<file path="config.mk">
export PLATFORM = asap7
export DESIGN_NAME = reg_wb_arbiter
export DESIGN_NICKNAME = d
export VERILOG_FILES = /design/src/rtl/reg_wb_arbiter.sv
export SDC_FILE = /design/constraint.sdc
export NUM_CORES = 1
export LEC_CHECK = 0
export BUFFER_PORTS_ARGS = -buffer_cell BUFx4_ASAP7_75t_R
export CAP_MARGIN = 25
export CORE_MARGIN = 2
export CORE_UTILIZATION = 60
export CORNER = WC
export CTS_CLUSTER_DIAMETER = 40
export DETAILED_ROUTE_END_ITERATION = 12
export PLACE_DENSITY_LB_ADDON = 0.1
export SYNTH_ARGS = -nofsm -noshare
export SYNTH_HDL_FRONTEND = slang
export SYNTH_SLANG_ARGS = --single-unit
</file>
<file path="constraint.sdc">
# times in ps, capacitances in fF
create_clock -name CLK -period 750 [get_ports CLK]
set_input_delay 37.5 -clock CLK [delete_from_list [all_inputs] [get_ports CLK]]
set_output_delay 37.5 -clock CLK [all_outputs]
set_load 5 [all_outputs]
</file>
<file path="src/rtl/reg_wb_arbiter.sv">
// reg_wb_arbiter
//
// Writeback arbiter for the register file's single write port. The ALU pipe
// and the memory/load pipe each push {addr, data, tag} write requests through
// a valid/ready handshake into a DEPTH-entry FIFO of their own. Every cycle
// the arbiter pops at most one head entry, choosing the older tag in program
// order, and registers it onto the register file write port.
//
// Ports:
//   CLK, RESET                 clock; synchronous active-high reset
//   ALU_VALID/READY/ADDR/DATA/TAG  ALU writeback source (valid/ready)
//   MEM_VALID/READY/ADDR/DATA/TAG  memory writeback source (valid/ready)
//   WB_WRITE, WB_ADDR, WB_DATA     registered register file write port
//   PENDING                    per-register pending-write vector
//                              (present only when WB_PENDING_EN is defined)
//
// Build option: define WB_PENDING_EN to add the PENDING output and the
// per-entry address compare logic behind it.

module reg_wb_arbiter #(
    parameter int DATA_W = 32,
    parameter int ADDR_W = 5,
    parameter int TAG_W  = 4,
    parameter int DEPTH  = 2
) (
    input  logic              CLK,
    input  logic              RESET,
    input  logic              ALU_VALID,
    output logic              ALU_READY,
    input  logic [ADDR_W-1:0] ALU_ADDR,
    input  logic [DATA_W-1:0] ALU_DATA,
    input  logic [TAG_W-1:0]  ALU_TAG,
    input  logic              MEM_VALID,
    output logic              MEM_READY,
    input  logic [ADDR_W-1:0] MEM_ADDR,
    input  logic [DATA_W-1:0] MEM_DATA,
    input  logic [TAG_W-1:0]  MEM_TAG,
    output logic              WB_WRITE,
    output logic [ADDR_W-1:0] WB_ADDR,
    output logic [DATA_W-1:0] WB_DATA
`ifdef WB_PENDING_EN
    ,
    output logic [31:0]       PENDING
`endif
);

    localparam int PTR_W   = $clog2(DEPTH);
    localparam int CNT_W   = PTR_W + 1;
    localparam int NSRC    = 2;
    localparam int SRC_ALU = 0;
    localparam int SRC_MEM = 1;

    logic [NSRC-1:0]   in_valid;
    logic [NSRC-1:0]   src_ready;
    logic [NSRC-1:0]   push;
    logic [NSRC-1:0]   pop;
    logic [NSRC-1:0]   not_empty;
    logic [ADDR_W-1:0] in_addr   [NSRC];
    logic [DATA_W-1:0] in_data   [NSRC];
    logic [TAG_W-1:0]  in_tag    [NSRC];
    logic [ADDR_W-1:0] head_addr [NSRC];
    logic [DATA_W-1:0] head_data [NSRC];
    logic [TAG_W-1:0]  head_tag  [NSRC];
`ifdef WB_PENDING_EN
    logic [31:0]       src_pending [NSRC];
`endif

    assign in_valid         = {MEM_VALID, ALU_VALID};
    assign in_addr[SRC_ALU] = ALU_ADDR;
    assign in_data[SRC_ALU] = ALU_DATA;
    assign in_tag[SRC_ALU]  = ALU_TAG;
    assign in_addr[SRC_MEM] = MEM_ADDR;
    assign in_data[SRC_MEM] = MEM_DATA;
    assign in_tag[SRC_MEM]  = MEM_TAG;
    assign ALU_READY        = src_ready[SRC_ALU];
    assign MEM_READY        = src_ready[SRC_MEM];

    // One FIFO per source. Storage is not reset: a zero count is what makes
    // the entries invalid, so dropping the queue on reset is just clearing it.
    genvar gi;
    generate
        for (gi = 0; gi < NSRC; gi++) begin : g_src
            logic [ADDR_W-1:0] addr_mem [DEPTH];
            logic [DATA_W-1:0] data_mem [DEPTH];
            logic [TAG_W-1:0]  tag_mem  [DEPTH];
            logic [PTR_W-1:0]  wr_ptr_q, wr_ptr_d;
            logic [PTR_W-1:0]  rd_ptr_q, rd_ptr_d;
            logic [CNT_W-1:0]  count_q, count_d;

            // Ready looks only at the registered count, so a full queue stays
            // not-ready even in a cycle where its head is being popped.
            assign src_ready[gi] = (count_q < CNT_W'(DEPTH)) && !RESET;
            assign push[gi]      = in_valid[gi] && src_ready[gi];
            assign not_empty[gi] = (count_q != '0);
            assign head_addr[gi] = addr_mem[rd_ptr_q];
            assign head_data[gi] = data_mem[rd_ptr_q];
            assign head_tag[gi]  = tag_mem[rd_ptr_q];

            always_comb begin
                wr_ptr_d = wr_ptr_q;
                rd_ptr_d = rd_ptr_q;
                count_d  = count_q;
                if (push[gi]) begin
                    wr_ptr_d = wr_ptr_q + PTR_W'(1);
                end
                if (pop[gi]) begin
                    rd_ptr_d = rd_ptr_q + PTR_W'(1);
                end
                if (push[gi] && !pop[gi]) begin
                    count_d = count_q + CNT_W'(1);
                end else if (!push[gi] && pop[gi]) begin
                    count_d = count_q - CNT_W'(1);
                end
            end

            always_ff @(posedge CLK) begin
                if (RESET) begin
                    wr_ptr_q <= '0;
                    rd_ptr_q <= '0;
                    count_q  <= '0;
                end else begin
                    wr_ptr_q <= wr_ptr_d;
                    rd_ptr_q <= rd_ptr_d;
                    count_q  <= count_d;
                end
            end

            always_ff @(posedge CLK) begin
                if (push[gi]) begin
                    addr_mem[wr_ptr_q] <= in_addr[gi];
                    data_mem[wr_ptr_q] <= in_data[gi];
                    tag_mem[wr_ptr_q]  <= in_tag[gi];
                end
            end

`ifdef WB_PENDING_EN
            // An entry is live when its distance from the read pointer is
            // below the count; live entries flag their non-zero destination.
            logic [31:0] pend_vec;
            always_comb begin
                logic [PTR_W-1:0] offs;
                offs     = '0;
                pend_vec = '0;
                for (int e = 0; e < DEPTH; e++) begin
                    offs = PTR_W'(e) - rd_ptr_q;
                    for (int r = 1; r < 32; r++) begin
                        if (({1'b0, offs} < count_q) &&
                            (addr_mem[e] == ADDR_W'(r))) begin
                            pend_vec[r] = 1'b1;
                        end
                    end
                end
            end
            assign src_pending[gi] = pend_vec;
`endif
        end
    endgenerate

`ifdef WB_PENDING_EN
    assign PENDING = src_pending[SRC_ALU] | src_pending[SRC_MEM];
`endif

    // Program-order selection: ALU is older when the modular tag difference
    // is "negative". Equal tags fall through to MEM.
    logic [TAG_W-1:0] tag_diff;
    logic             alu_older;
    logic             sel_alu;
    logic             sel_mem;

    assign tag_diff  = head_tag[SRC_ALU] - head_tag[SRC_MEM];
    assign alu_older = tag_diff[TAG_W-1];
    assign sel_alu   = not_empty[SRC_ALU] && (!not_empty[SRC_MEM] || alu_older);
    assign sel_mem   = not_empty[SRC_MEM] && !sel_alu;
    assign pop       = {sel_mem, sel_alu};

    // Registered write port. Address/data load on every issue, including the
    // discarded x0 writes, and hold when nothing is issued.
    logic              wb_write_q, wb_write_d;
    logic [ADDR_W-1:0] wb_addr_q, wb_addr_d;
    logic [DATA_W-1:0] wb_data_q, wb_data_d;

    always_comb begin
        wb_write_d = 1'b0;
        wb_addr_d  = wb_addr_q;
        wb_data_d  = wb_data_q;
        if (sel_alu) begin
            wb_addr_d  = head_addr[SRC_ALU];
            wb_data_d  = head_data[SRC_ALU];
            wb_write_d = (head_addr[SRC_ALU] != '0);
        end else if (sel_mem) begin
            wb_addr_d  = head_addr[SRC_MEM];
            wb_data_d  = head_data[SRC_MEM];
            wb_write_d = (head_addr[SRC_MEM] != '0);
        end
    end

    always_ff @(posedge CLK) begin
        if (RESET) begin
            wb_write_q <= 1'b0;
            wb_addr_q  <= '0;
            wb_data_q  <= '0;
        end else begin
            wb_write_q <= wb_write_d;
            wb_addr_q  <= wb_addr_d;
            wb_data_q  <= wb_data_d;
        end
    end

    assign WB_WRITE = wb_write_q;
    assign WB_ADDR  = wb_addr_q;
    assign WB_DATA  = wb_data_q;

endmodule

</file>
# ---- After elaboration in Yosys (flattened, before gate mapping)
# Memories as Yosys holds them, arrays and structs flattened. A register that Yosys moved wholly into a read port is not among the register bits.
# Cells that the tools add are included.
dict set report totals {
  ramBits 164
  elab_cells 76
  n_memories 6
  output_inout_bits 40
  regBits 46
}
# memory depth width read_ports rd_ports_with_merged_regs wr line
set memory_table {}
lappend memory_table {{g_src[0].data_mem} 2 32 1 1 1 84} ;# logic [DATA_W-1:0] data_mem [DEPTH];
lappend memory_table {{g_src[1].data_mem} 2 32 1 1 1 84}
lappend memory_table {{g_src[0].addr_mem} 2 5 1 1 1 83} ;# logic [ADDR_W-1:0] addr_mem [DEPTH];
lappend memory_table {{g_src[1].addr_mem} 2 5 1 1 1 83}
lappend memory_table {{g_src[0].tag_mem} 2 4 1 1 1 85} ;# logic [TAG_W-1:0] tag_mem [DEPTH];
lappend memory_table {{g_src[1].tag_mem} 2 4 1 1 1 85}
dict set report classes {
  n_lt_le_gt_ge 2
  n_reduce_logical 24
  n_mux 26
  addsub 9
}
# op count
set ops {}
lappend ops {{two-way mux 32 bit} 2}
lappend ops {{two-way mux 1 bit} 18}
lappend ops {{logical AND 1 bit} 10}
lappend ops {{two-way mux 5 bit} 2}
lappend ops {{nonzero test 2 bit} 5}
lappend ops {{nonzero test 5 bit} 2}
lappend ops {{two-way mux 2 bit} 4}
lappend ops {{logical NOT 1 bit} 6}
lappend ops {{adder 1 bit, second input constant} 4}
lappend ops {{adder 2 x 1 -> 2 bit, second input constant} 2}
lappend ops {{less-than comparator 2 bit, second input constant} 2}
lappend ops {{subtractor 2 x 1 -> 2 bit, second input constant} 2}
lappend ops {{subtractor 4 bit} 1}
lappend ops {{logical OR 1 bit} 1}

# ---- Logic depth before layout (Yosys ltp)
# Gate-level depths: netlist (run 1).
dict set report depth {
  ltp_word 9
  depth_mapped 9
  ltp_nobuf 7
}

# ---- Worst setup path after synthesis (run 1)
# Ideal clock, no wire load.
dict set report synth_timing {
  path_type {register -> register}
  from {register with a tool-made name}
  to {register wb_data_q[12] (netlist: WB_DATA[12])}
  required_ps 720.0
  period_less_slack_ps 508.1
  setup_slack_ps 241.9
  path_buffers 2
  arrival_time_ps 478.1
  path_stages_with_launch 10
  path_cell_list {DFFHQNx1 AND2x2 AO21x1 AO22x2 OR4x1 OA211x2 BUFx12f BUFx12f AO221x1 AOI21x1}
}
# item line
set synth_lines {}
lappend synth_lines {{to (signal assigned)} 205} ;# wb_data_q <= wb_data_d;
lappend synth_lines {{to (decl)} 180} ;# logic [DATA_W-1:0] wb_data_q, wb_data_d;

==> results of run 1 <==
-- report_power, final --
part           internal (mW)  total (mW)  leakage [nW]  switching, mW
Combinational          0.330       0.598          1250          0.267
Clock                  0.132       0.224           126         0.0920
Sequential             0.477       0.556           631         0.0786
-- cell families after synthesis --
logic type	after synthesis	synth area share [%]
buffers and inverters	122	6.416
AND/OR/NAND/NOR	290	19.75
XOR/XNOR	10	1.234
AO/OA/AOI/OAI	333	25.04
flip-flops	212	47.56
-- final cells by class --
cell class	count	area, um^2
clock buffer	47	6.882
clock inverter	1	0.07290
fill	913	37.18
inverter	48	2.129
multi-input combinational	633	59.82
sequential	212	61.85
tap	106	3.091
timing repair buffer	474	38.39
-- sequential cells by signal (all words and copies together), names as in the netlist, 2 cells and up, named ones only --
signal	flops
g_src.addr_mem	20
g_src.rd_ptr_q	2
WB_DATA	32
WB_ADDR	5
g_src.tag_mem	16
g_src.count_q	4
g_src.wr_ptr_q	2
g_src.data_mem	128
-- path summary, 6_finish.rpt --
kind / from / end / slack, ps
worst min-delay path: RESET / g_src[1].count_q[1] / 17
worst max register to register: flip-flop / WB_DATA[14] / 93
worst min register to register: g_src[1].data_mem[1][18] / WB_DATA[18] / 100
worst max-delay path: flip-flop / WB_DATA[14] / 93
-- critical path, cell delays in order (launching register included) --
cell	delay (ps)
DFFHQNx2_ASAP7_75t_R	157
AND2x2_ASAP7_75t_R	58
AO21x1_ASAP7_75t_R	46
AO22x2_ASAP7_75t_R	50
OR4x1_ASAP7_75t_R	59
OA211x2_ASAP7_75t_R	140
AO221x1_ASAP7_75t_R	83
AOI21x1_ASAP7_75t_R	21
-- synthesized netlist by cell type, drive strengths merged --
cell type  instances  share of area, %
AO21             247                17
DFFHQN           212                48
NOR2             170                11
AND2              95               6.4
BUF               74               4.8
INV               48               1.6
AOI21             38               3.4
AO221             32               3.6
XNOR2              9               1.1
OA211              8              0.72
OR3                8              0.54
NAND2              5              0.34
OA21               5              0.39
AND3               4              0.27
NAND3              3              0.37
AND5               2              0.18
AO22               2              0.21
OR4                2              0.16
OAI21              1             0.090
OR2                1             0.067
XOR2               1              0.12
-- metal layers --
layer  vias to the layer above  share of wire (%)  track usage, %
M1                        4085                  -               -
M2                        5092                 35           20.06
M3                         559                 51           20.52
M4                         104                8.6           2.964
M5                           0                5.4           3.233
M6                           0                  0               0
M7                           -                  0               0
-- through the flow --
| step | power [mW] | utilization (%) |
|---|---|---|
| 2_1_floorplan | 1.026 | - |
| 3_3_place_gp | 1.088 | 67.23 |
| 3_5_place_dp | 1.092 | 67.23 |
| 4_1_cts | 1.356 | 78.87 |
| 5_1_grt | 1.423 | 82.25 |
| 6_report | 1.379 | 82.25 |
-- timing repair --
action	in CTS	in global routing
hold buffers	239	97
hold endpoints to repair	196	65
gates resized for setup	0	0
endpoints found under the setup margin	0	0
==> results.txt, run 1 <==
----------------------------------------------------
[Placed design]
  Final HPWL DP ... 1.756 mm
  Worst Setup Slack post-DPL ... 108.7 ps
  DP Area ... 140.8 um^2
  IO buf count ... 125
  Number of placed cells counting well taps ... 1137
  Placer congestion estimate ... 0.5661

[Synthesis]
  Avg Synthesized Cell Area ... 0.1344 um^2
  Syn Std Cell Area ... 130.0 um^2
  Post-synthesis cell count ... 967
  Total of flip-flops plus latches after synthesis ... 212
  Syn_nets ... 1053
  Yosys warning count ... 1
  Share of synthesized area occupied by flip-flops and latches ... 47.56%
  Cell variety after synth ... 25

[Final layout]
  Total non-filler cell area in the finished layout ... 172.2 um^2
  Most common library cell in the layout ignoring fill and taps ... BUFx2_ASAP7_75t_R
  Share of cells above drive strength 1 ... 45.65%
  Inserted Diodes ... 0
  Area growth from synthesis to layout ... 32.51%
  Final standard cell count with taps included and fillers excluded ... 1521
  Net count reported at finish ... 1481
  Most frequent cells in the layout ... BUFx2_ASAP7_75t_R (351), AO21x1_ASAP7_75t_R (247), DFFHQNx1_ASAP7_75t_R (210)

[Floorplanning]
  Starting density of the core ... 62.07%
  Die footprint ... 350.4 um^2
  Die Height ... 18.72 um
  Die boundary width ... 18.72 um
  Std-Cell Rows ... 53
  Number of primary I/O pins ... 126
  Standard cell core area ... 209.4 um^2

[Critical path]
  Setup CP Type ... reg2reg
  Kind of launch point of the worst setup path ... flip-flop
  Crit path arrival time ... 769 ps
  Highest fanout seen on the critical path ... 47
  Type of element capturing the critical path ... flip-flop
  Worst Path Required ... 862 ps
  Number of cells on the worst reg-to-reg path ... 7

[Hold path]
  Min-Delay Path Depth ... 4
  Hold Crit Class ... in2reg

[Routing]
  Final antenna-violating net count ... 0
  M2 wire length ... 1.026 mm
  Number of iterations in the first detailed-routing pass ... 4
  Length of routed M4 wiring ... 255 um
  Number of vias in the routed layout ... 9840
  Total wire length after detailed routing ... 2.953 mm
  Count of routing violations after the opening detailed-route iteration ... 325
  Drt wl/cell ... 1.941 um
  M3 layer wire length in the routed design ... 1.513 mm
  Number of remaining DRC errors ... 0
  Vias/cell ... 6.469

[CTS]
  H-tree level count ... 1
  Clock latency of the later-clocked register in the worst-skew pair ... 140 ps
  Post-CTS setup-driven buffer insertion count ... 0
  Worst-path clk slew ... 24 ps
  Number of buffers created by CTS ... 26
  Sinks on Clock Net ... 212
  TritonCTS clock tree ... done
  Buffer depth of the longest clock path ... 3
  Master cell of the clock root buffer ... BUFx4_ASAP7_75t_R

[Timing]
  Post-route setup slack ... 92.80 ps
  Max Clock Skew ... 10.46 ps
  Setup TNS ... 0 ps
  Final critical-path required period ... 657.2 ps
  Max-slew violation count ... 0
  Hold Fails Final Rpt ... 0
  Final count of negative-setup-slack endpoints ... 0
  RSZ-0062 raised after global routing ... no
  Tightest slew margin relative to the limit ... 17.59%
  Transition time at the pin with the least slew margin ... 263.7 ps
  Post-route fraction of the period consumed by the critical path ... 87.63%
  Worst hold margin ... 16.52 ps
  Peak clock frequency supported by timing ... 1.522 GHz

[Pwr]
  Lkg Pwr ... 2005 nW
  Worst vdd rail ir drop ... 3.071 mV
  Pwr/cell area ... 8004 nW/um^2

[Global route]
  GRT Overall Usage ... 9.636%
  Wire length of the first global-routing pass ... 4.466 mm
  Maximum number of pins on one net before global-route repair ... 67
  Remaining Overflow, GRT ... 0
  Vias in the first global route ... 9116

[Flow run]
  Max-Cap Viols ... 0

[Outcome]
  Result of the run ... finished, final reports clean

----------------------------------------------------
(Power assumes the default switching activity.)
==> run 2: changes to the inputs <==
--- a/config.mk
+++ b/config.mk
@@ -5,13 +5,13 @@
 export SDC_FILE = /design/constraint.sdc
 export NUM_CORES = 1
 export LEC_CHECK = 0
-export BUFFER_PORTS_ARGS = -buffer_cell BUFx4_ASAP7_75t_R
 export CAP_MARGIN = 25
 export CORE_MARGIN = 2
-export CORE_UTILIZATION = 60
+export CORE_UTILIZATION = 57
 export CORNER = WC
 export CTS_CLUSTER_DIAMETER = 40
 export DETAILED_ROUTE_END_ITERATION = 12
+export DONT_BUFFER_PORTS = 1
 export PLACE_DENSITY_LB_ADDON = 0.1
 export SYNTH_ARGS = -nofsm -noshare
 export SYNTH_HDL_FRONTEND = slang
==> constraint.sdc (replaced) <==
# times in ps, capacitances in fF
create_clock -name CLK -period 562 [get_ports CLK]
set_input_delay 28.1 -clock CLK [delete_from_list [all_inputs] [get_ports CLK]]
set_output_delay 28.1 -clock CLK [all_outputs]
set_load 5 [all_outputs]
==> run 2 against run 1 <==
  * Power up 35%
  * Critical path depth increased by 1
  * Fmax up 21%
  * Hold slack worse by 16 ps
  * Clock power is 25% higher
  * Sequential power increased by 33%
  * Critical path type unchanged
  * Largest power group unchanged
==> results.txt, run 2 (synthesis results as in run 1) <==
----------------------------------------------------
[Critical path]
  Setup CP Type ... reg2reg
  Critical-path cell with the highest stage delay ... DFFHQNx2_ASAP7_75t_R
  Worst Path Required ... 682 ps (-180 ps)
  Kind of launch point of the worst setup path ... flip-flop
  Number of buffer and inverter stages on the critical path ... 1 (+1)
  Crit path arrival time ... 663 ps (-106 ps)
  Slowest Stage Delay on Critical Path ... 111 ps (-46 ps)
  Critical path, cell by cell ... AND2x2 > AO21x1 > OA211x2 > OR4x1 > OA211x2 > BUFx2 > AO221x1 > AOI21x1
  Dominant delay contributor by cell family on the critical path ... compound AO/OA/AOI/OAI gates
  Most numerous cell on the critical path ... OA211x2_ASAP7_75t_R
  Type of element capturing the critical path ... flip-flop
  Highest fanout seen on the critical path ... 12 (-74%)

[Floorplanning]
  Starting density of the core ... 58.31% (-3.8 points)
  Number of primary I/O pins ... 126 (unchanged)
  Std-Cell Rows ... 55 (+3.8%)
  Die Height ... 19.10 um (+2.0%)
  Standard cell core area ... 222.9 um^2 (+6.5%)
  Die boundary width ... 19.10 um (+2.0%)
  Die footprint ... 364.8 um^2 (+4.1%)

[Timing]
  Setup TNS ... 0 ps (unchanged)
  Peak clock frequency supported by timing ... 1.842 GHz (+21%)
  Final critical-path required period ... 543.0 ps (-114.2 ps)
  Tightest slew margin relative to the limit ... 31.08% (+13 points)
  Hold Fails Final Rpt ... 0 (unchanged)
  RSZ-0062 raised after global routing ... yes
  Transition time at the pin with the least slew margin ... 220.6 ps (-43.16 ps)
  Max Clock Skew ... 14.59 ps (+4.138 ps)
  Post-route fraction of the period consumed by the critical path ... 96.61% (+9.0 points)
  Final count of negative-setup-slack endpoints ... 0 (unchanged)
  Max-slew violation count ... 0 (unchanged)

[Hold path]
  Hold Crit Class ... in2reg

[Final layout]
  Share of cells above drive strength 1 ... 46.26% (+0.60 points)
  Area growth from synthesis to layout ... 30.63%
  Most frequent cells in the layout ... BUFx2_ASAP7_75t_R (498), AO21x1_ASAP7_75t_R (246), DFFHQNx1_ASAP7_75t_R (210)
  Largest reg by FF count ... g_src.data_mem
  Final standard cell count with taps included and fillers excluded ... 1539 (+1.2%)
  Net count reported at finish ... 1499 (+1.2%)
  Flip-flop count of the largest register after layout ... 128 (unchanged)
  Final core occ ... 76.17% (-6.1 points)
  Inserted Diodes ... 0 (unchanged)
  Most common library cell in the layout ignoring fill and taps ... BUFx2_ASAP7_75t_R

[Placed design]
  Number of placed cells counting well taps ... 1022 (-10%)
  Placer congestion estimate ... 0.5404 (-4.5%)
  Final HPWL DP ... 1.862 mm (+6.0%)
  IO buf count ... 0 (-100%)

[CTS]
  H-tree level count ... 1 (unchanged)
  Worst-path clk slew ... 24 ps (about the same)
  Clock latency of the later-clocked register in the worst-skew pair ... 145 ps (+5 ps)
  Post-CTS setup-driven buffer insertion count ... 0 (unchanged)
  Sinks on Clock Net ... 212 (unchanged)
  Master cell of the clock root buffer ... BUFx4_ASAP7_75t_R
  Buffer depth of the longest clock path ... 3 (unchanged)
  Number of buffers created by CTS ... 26 (unchanged)
  TritonCTS clock tree ... done

[Pwr]
  Internal Dissipation ... 1.250 mW (+33%)
  Clock group share of total power ... 15.0% (-1.2 points)
  Pwr/cell area ... 10930 nW/um^2 (+37%)
  Switching power as a share of total power ... 32.59% (+0.85 points)
  Switching power ... 605.1 uW (+38%)
  Logic pwr share ... 45.0% (+1.6 points)
  Worst vdd rail ir drop ... 3.885 mV (+26%)
  Flop pwr share ... 39.9% (-0.5 points)
  Lkg Pwr ... 1912 nW (-4.6%)

[Routing]
  Number of vias in the routed layout ... 10060 (+2.2%)
  Vias/cell ... 6.534 (+1.0%)
  Final antenna-violating net count ... 0 (unchanged)
  Drt wl/cell ... 2.004 um (+3.2%)
  Number of remaining DRC errors ... 0 (unchanged)
  Number of iterations in the first detailed-routing pass ... 4 (unchanged)
  Total wire length after detailed routing ... 3.084 mm (+4.4%)
  Count of routing violations after the opening detailed-route iteration ... 231 (-29%)

[Global route]
  Maximum number of pins on one net before global-route repair ... 83 (+24%)
  GRT Overall Usage ... 9.162% (-0.47 points)
  Vias in the first global route ... 8772 (-3.8%)
  Wire length of the first global-routing pass ... 4.407 mm (-1.3%)
  Remaining Overflow, GRT ... 0 (unchanged)

[Flow run]
  Max-Cap Viols ... 0 (unchanged)

[Outcome]
  Result of the run ... finished, final reports clean

----------------------------------------------------
==> run 2: power by group through the flow <==
stage          combinational (mW)  clock (mW)  sequential [mW]
2_1_floorplan               0.633           0            0.735
3_3_place_gp                0.653           0            0.748
3_5_place_dp                0.663           0            0.751
4_1_cts                     0.745       0.278            0.739
5_1_grt                     0.872       0.292            0.750
6_report                    0.836       0.279            0.741
==> run 2: timing repair <==
| action | in CTS | in global routing |
|---|---|---|
| setup endpoints to repair | 0 | 18 |
| endpoints found under the hold margin | 209 | 167 |
| hold buffers | 216 | 257 |
| gates resized for setup | 0 | 4 |
==> run 2: final timing paths <==
| path | from | to | slack [ps] | cells after the start |
|---|---|---|---|---|
| max | flip-flop | WB_DATA[22] | 19 | 8 |
| min | MEM_DATA[10] | g_src[1].data_mem[0][10] | 0.3 | 5 |
| max reg2reg | flip-flop | WB_DATA[22] | 19 | 8 |
| min reg2reg | g_src[1].data_mem[1][21] | WB_DATA[21] | 100 | 2 |
==> run 2: worst min-delay path, stage by stage <==
cell and delay, ps:
BUFx2_ASAP7_75t_R 23, BUFx2_ASAP7_75t_R 26, BUFx2_ASAP7_75t_R 28, AO21x1_ASAP7_75t_R 30, BUFx2_ASAP7_75t_R 27
==> run 2: through the flow <==
| stage | power [mW] | instance area [um^2] | hold WS, ps | worst slack (ps) |
|---|---|---|---|---|
| after detailed placement | 1.414 | 128.7 | 29.67 | 27.36 |
| final | 1.857 | 169.8 | 0.2971 | 19.04 |
| after CTS | 1.762 | 150.9 | -111.2 | 8.724 |
| after global routing | 1.914 | 169.8 | -9.431 | 0.05856 |
| after global placement | 1.401 | 128.7 | 28.94 | 31.51 |
| after floorplan | 1.368 | 130.0 | 40.83 | 53.88 |
==> run 2: final cells by class <==
class	count	area, um^2
repair buffers	492	36.33
multi-input cells	633	59.84
well taps	110	3.208
clock buffers	43	6.109
clock inverters	1	0.3208
flip-flops and latches	212	61.85
fillers	1013	53.13
inverters	48	2.143
==> run 2: per-layer routing <==
| layer | share of wire [%] | routed length [um] | track usage, % |
|---|---|---|---|
| M2 | 33 | 1025 | 17.84 |
| M3 | 54 | 1670 | 20.03 |
| M4 | 8.6 | 266 | 3.026 |
| M5 | 3.9 | 121 | 3.450 |
| M6 | 0 | 0 | 0 |
| M7 | 0 | 0 | 0 |
==> run 3: changes to the inputs <==
--- a/config.mk
+++ b/config.mk
@@ -7,7 +7,7 @@
 export LEC_CHECK = 0
 export CAP_MARGIN = 25
 export CORE_MARGIN = 2
-export CORE_UTILIZATION = 57
+export CORE_UTILIZATION = 60
 export CORNER = WC
 export CTS_CLUSTER_DIAMETER = 40
 export DETAILED_ROUTE_END_ITERATION = 12
==> constraint.sdc (replaced) <==
# times in ps, capacitances in fF
create_clock -name CLK -period 540 [get_ports CLK]
set_input_delay 27 -clock CLK [delete_from_list [all_inputs] [get_ports CLK]]
set_output_delay 27 -clock CLK [all_outputs]
set_load 5 [all_outputs]
==> run 3 against run 2 <==
  * The run now ends with negative hold slack unresolved
  * Register-to-register slack lost 12 ps
  * Cell count is the same
  * Flip-flop and latch count is the same
  * Via count grew 1.6%
  * Routed wire length grew 2.9%
  * First-iteration DRC count grew 24%
  * Largest power group unchanged
==> results.txt, run 3 (synthesis results as in run 1) <==
----------------------------------------------------
[Outcome]
  Result of the run ... finished, violations left
  Violations in the final reports ... negative hold slack

[Floorplanning]
  Number of primary I/O pins ... 126 (unchanged)
  Die footprint ... 350.4 um^2 (-4.0%)
  Starting density of the core ... 62.07% (+3.8 points)
  Standard cell core area ... 209.4 um^2 (-6.1%)
  Die boundary width ... 18.72 um (-2.0%)
  Die Height ... 18.72 um (-2.0%)
  Std-Cell Rows ... 53 (-3.6%)

[Timing]
  Hold Fails Final Rpt ... 2 (+2)
  RSZ-0062 raised after global routing ... yes
  Final count of negative-setup-slack endpoints ... 0 (unchanged)
  Setup TNS ... 0 ps (unchanged)
  Max Clock Skew ... 12.65 ps (-1.945 ps)
  Max-slew violation count ... 0 (unchanged)
  Transition time at the pin with the least slew margin ... 227.1 ps (+6.586 ps)
  Post-route setup slack ... 6.744 ps (-12.29 ps)
  Post-route fraction of the period consumed by the critical path ... 98.75% (+2.1 points)
  Final critical-path required period ... 533.3 ps (-9.709 ps)
  Worst hold margin ... -0.9066 ps (-1.204 ps)
  Peak clock frequency supported by timing ... 1.875 GHz (+1.8%)
  Tightest slew margin relative to the limit ... 29.02% (-2.1 points)

[Pwr]
  Lkg Pwr ... 1918 nW (+0.29%)
  Pwr/cell area ... 11450 nW/um^2 (+4.7%)
  Clock group share of total power ... 15.4% (+0.4 points)
  Internal Dissipation ... 1.310 mW (+4.8%)
  Flop pwr share ... 39.7% (-0.2 points)
  Logic pwr share ... 44.9% (about the same)
  Switching power ... 632.5 uW (+4.5%)
  Switching power as a share of total power ... 32.53% (-0.065 points)
  Worst vdd rail ir drop ... 3.827 mV (-1.5%)
  Tot Pwr ... 1.945 mW (+4.7%)

[Hold path]
  Min-Delay Startpoint ... ALU_DATA[1]
  Hold Crit Class ... in2reg

[Critical path]
  End of the worst register-to-register path ... WB_DATA[10]
  Critical-path cell with the highest stage delay ... DFFHQNx2_ASAP7_75t_R
  Crit path arrival time ... 645 ps (-18 ps)
  Highest fanout seen on the critical path ... 25 (+13)
  Number of cells on the worst reg-to-reg path ... 8 (unchanged)
  Type of element capturing the critical path ... flip-flop
  Worst setup path endpoint ... WB_DATA[10]
  Slowest Stage Delay on Critical Path ... 112 ps (about the same)
  Setup CP Type ... reg2reg
  Worst Path Required ... 651 ps (-31 ps)
  Critical path, cell by cell ... AND2x2 > AO21x1 > AO22x2 > OR4x1 > OA211x2 > BUFx6f > AO221x1 > AOI21x1
  Slack of the worst reg-to-reg path ... 7 ps (-12 ps)
  Kind of launch point of the worst setup path ... flip-flop

[Placed design]
  Worst Setup Slack post-DPL ... 15.66 ps (-11.70 ps)
  DP Area ... 128.8 um^2 (about the same)
  Number of placed cells counting well taps ... 1021 (-0.098%)
  IO buf count ... 0 (unchanged)
  Final HPWL DP ... 1.860 mm (-0.11%)
  Placer congestion estimate ... 0.5681 (+5.1%)

[Routing]
  Number of vias in the routed layout ... 10220 (+1.6%)
  Vias/cell ... 6.639 (+1.6%)
  Count of routing violations after the opening detailed-route iteration ... 287 (+24%)
  Total wire length after detailed routing ... 3.174 mm (+2.9%)
  Number of remaining DRC errors ... 0 (unchanged)
  Final antenna-violating net count ... 0 (unchanged)
  Drt wl/cell ... 2.062 um (+2.9%)
  Number of iterations in the first detailed-routing pass ... 4 (unchanged)

[Final layout]
  Most common library cell in the layout ignoring fill and taps ... BUFx2_ASAP7_75t_R
  Net count reported at finish ... 1502 (+0.20%)
  Final core occ ... 81.11% (+4.9 points)
  Area growth from synthesis to layout ... 30.68% (about the same)
  Most frequent cells in the layout ... BUFx2_ASAP7_75t_R (496), AO21x1_ASAP7_75t_R (247), DFFHQNx1_ASAP7_75t_R (210)
  Total non-filler cell area in the finished layout ... 169.9 um^2 (about the same)
  Flip-flop count of the largest register after layout ... 128 (unchanged)
  Share of cells above drive strength 1 ... 46.34% (+0.080 points)
  Inserted Diodes ... 0 (unchanged)
  Largest reg by FF count ... g_src.data_mem
  Final standard cell count with taps included and fillers excluded ... 1539 (unchanged)

[CTS]
  Post-CTS setup-driven buffer insertion count ... 0 (unchanged)
  Master cell of the clock root buffer ... BUFx4_ASAP7_75t_R
  Worst-path clk slew ... 24 ps (about the same)
  Number of buffers created by CTS ... 26 (unchanged)
  H-tree level count ... 1 (unchanged)
  Buffer depth of the longest clock path ... 3 (unchanged)
  Clock latency of the later-clocked register in the worst-skew pair ... 142 ps (-3 ps)
  Sinks on Clock Net ... 212 (unchanged)
  TritonCTS clock tree ... done

[Global route]
  Maximum number of pins on one net before global-route repair ... 83 (unchanged)
  Remaining Overflow, GRT ... 0 (unchanged)
  Vias in the first global route ... 8757 (-0.17%)
  GRT Overall Usage ... 9.379% (+0.22 points)
  Wire length of the first global-routing pass ... 4.323 mm (-1.9%)

[Flow run]
  Max-Cap Viols ... 0 (unchanged)

----------------------------------------------------
run 3: how the worst min path moves through the flow:
stage	end	slack, ps	depth (start not counted)
after floorplan	g_src[0].addr_mem[0][0]	40	1
after global placement	g_src[0].count_q[1]	24	1
after detailed placement	g_src[0].count_q[1]	25	1
after CTS	g_src[1].data_mem[0][9]	-109	1
after global routing	g_src[1].data_mem[0][8]	-8	5
final	g_src[0].data_mem[0][1]	-0.9	5
run 3: routing by layer:
| metal | vias up | track usage (%) | wire [um] |
|---|---|---|---|
| M2 | 5387 | 18.13 | 1020 |
| M3 | 593 | 21.00 | 1724 |
| M7 | - | 0 | 0 |
| M6 | 0 | 0 | 0 |
| M5 | 0 | 3.013 | 132 |
| M4 | 114 | 3.189 | 296 |
| M1 | 4124 | - | - |
run 3: repair_timing:
action / 4_1_cts / 5_1_grt
hold endpoints to repair: 209 / 167
setup endpoints to repair: 0 / 10
resized for setup: 0 / 2
hold buffers: 216 / 257
run 3: area by class of cell:
| cell class | instances | area (um^2) |
|---|---|---|
| well taps | 106 | 3.091 |
| flip-flops and latches | 212 | 61.85 |
| clock buffers | 45 | 6.517 |
| multi-input cells | 633 | 59.82 |
| repair buffers | 495 | 36.45 |
| inverters | 48 | 2.129 |
| fillers | 888 | 39.56 |
run 3: critical path, delay by kind of cell, from the launching register on:
| kind | cells | cell delay, ps |
|---|---|---|
| buffers and inverters | 1 | 42 |
| AOI/OAI and AO/OA | 5 | 238 |
| and+or+nand+nor | 2 | 102 |
| DFF | 1 | 112 |
run 3: power groups by stage:
stage	sequential, mW	clock (mW)	combinational [mW]
final	0.773	0.299	0.873
after global routing	0.781	0.313	0.910
after CTS	0.769	0.299	0.778
after detailed placement	0.781	0	0.692
after global placement	0.778	0	0.680
after floorplan	0.765	0	0.659
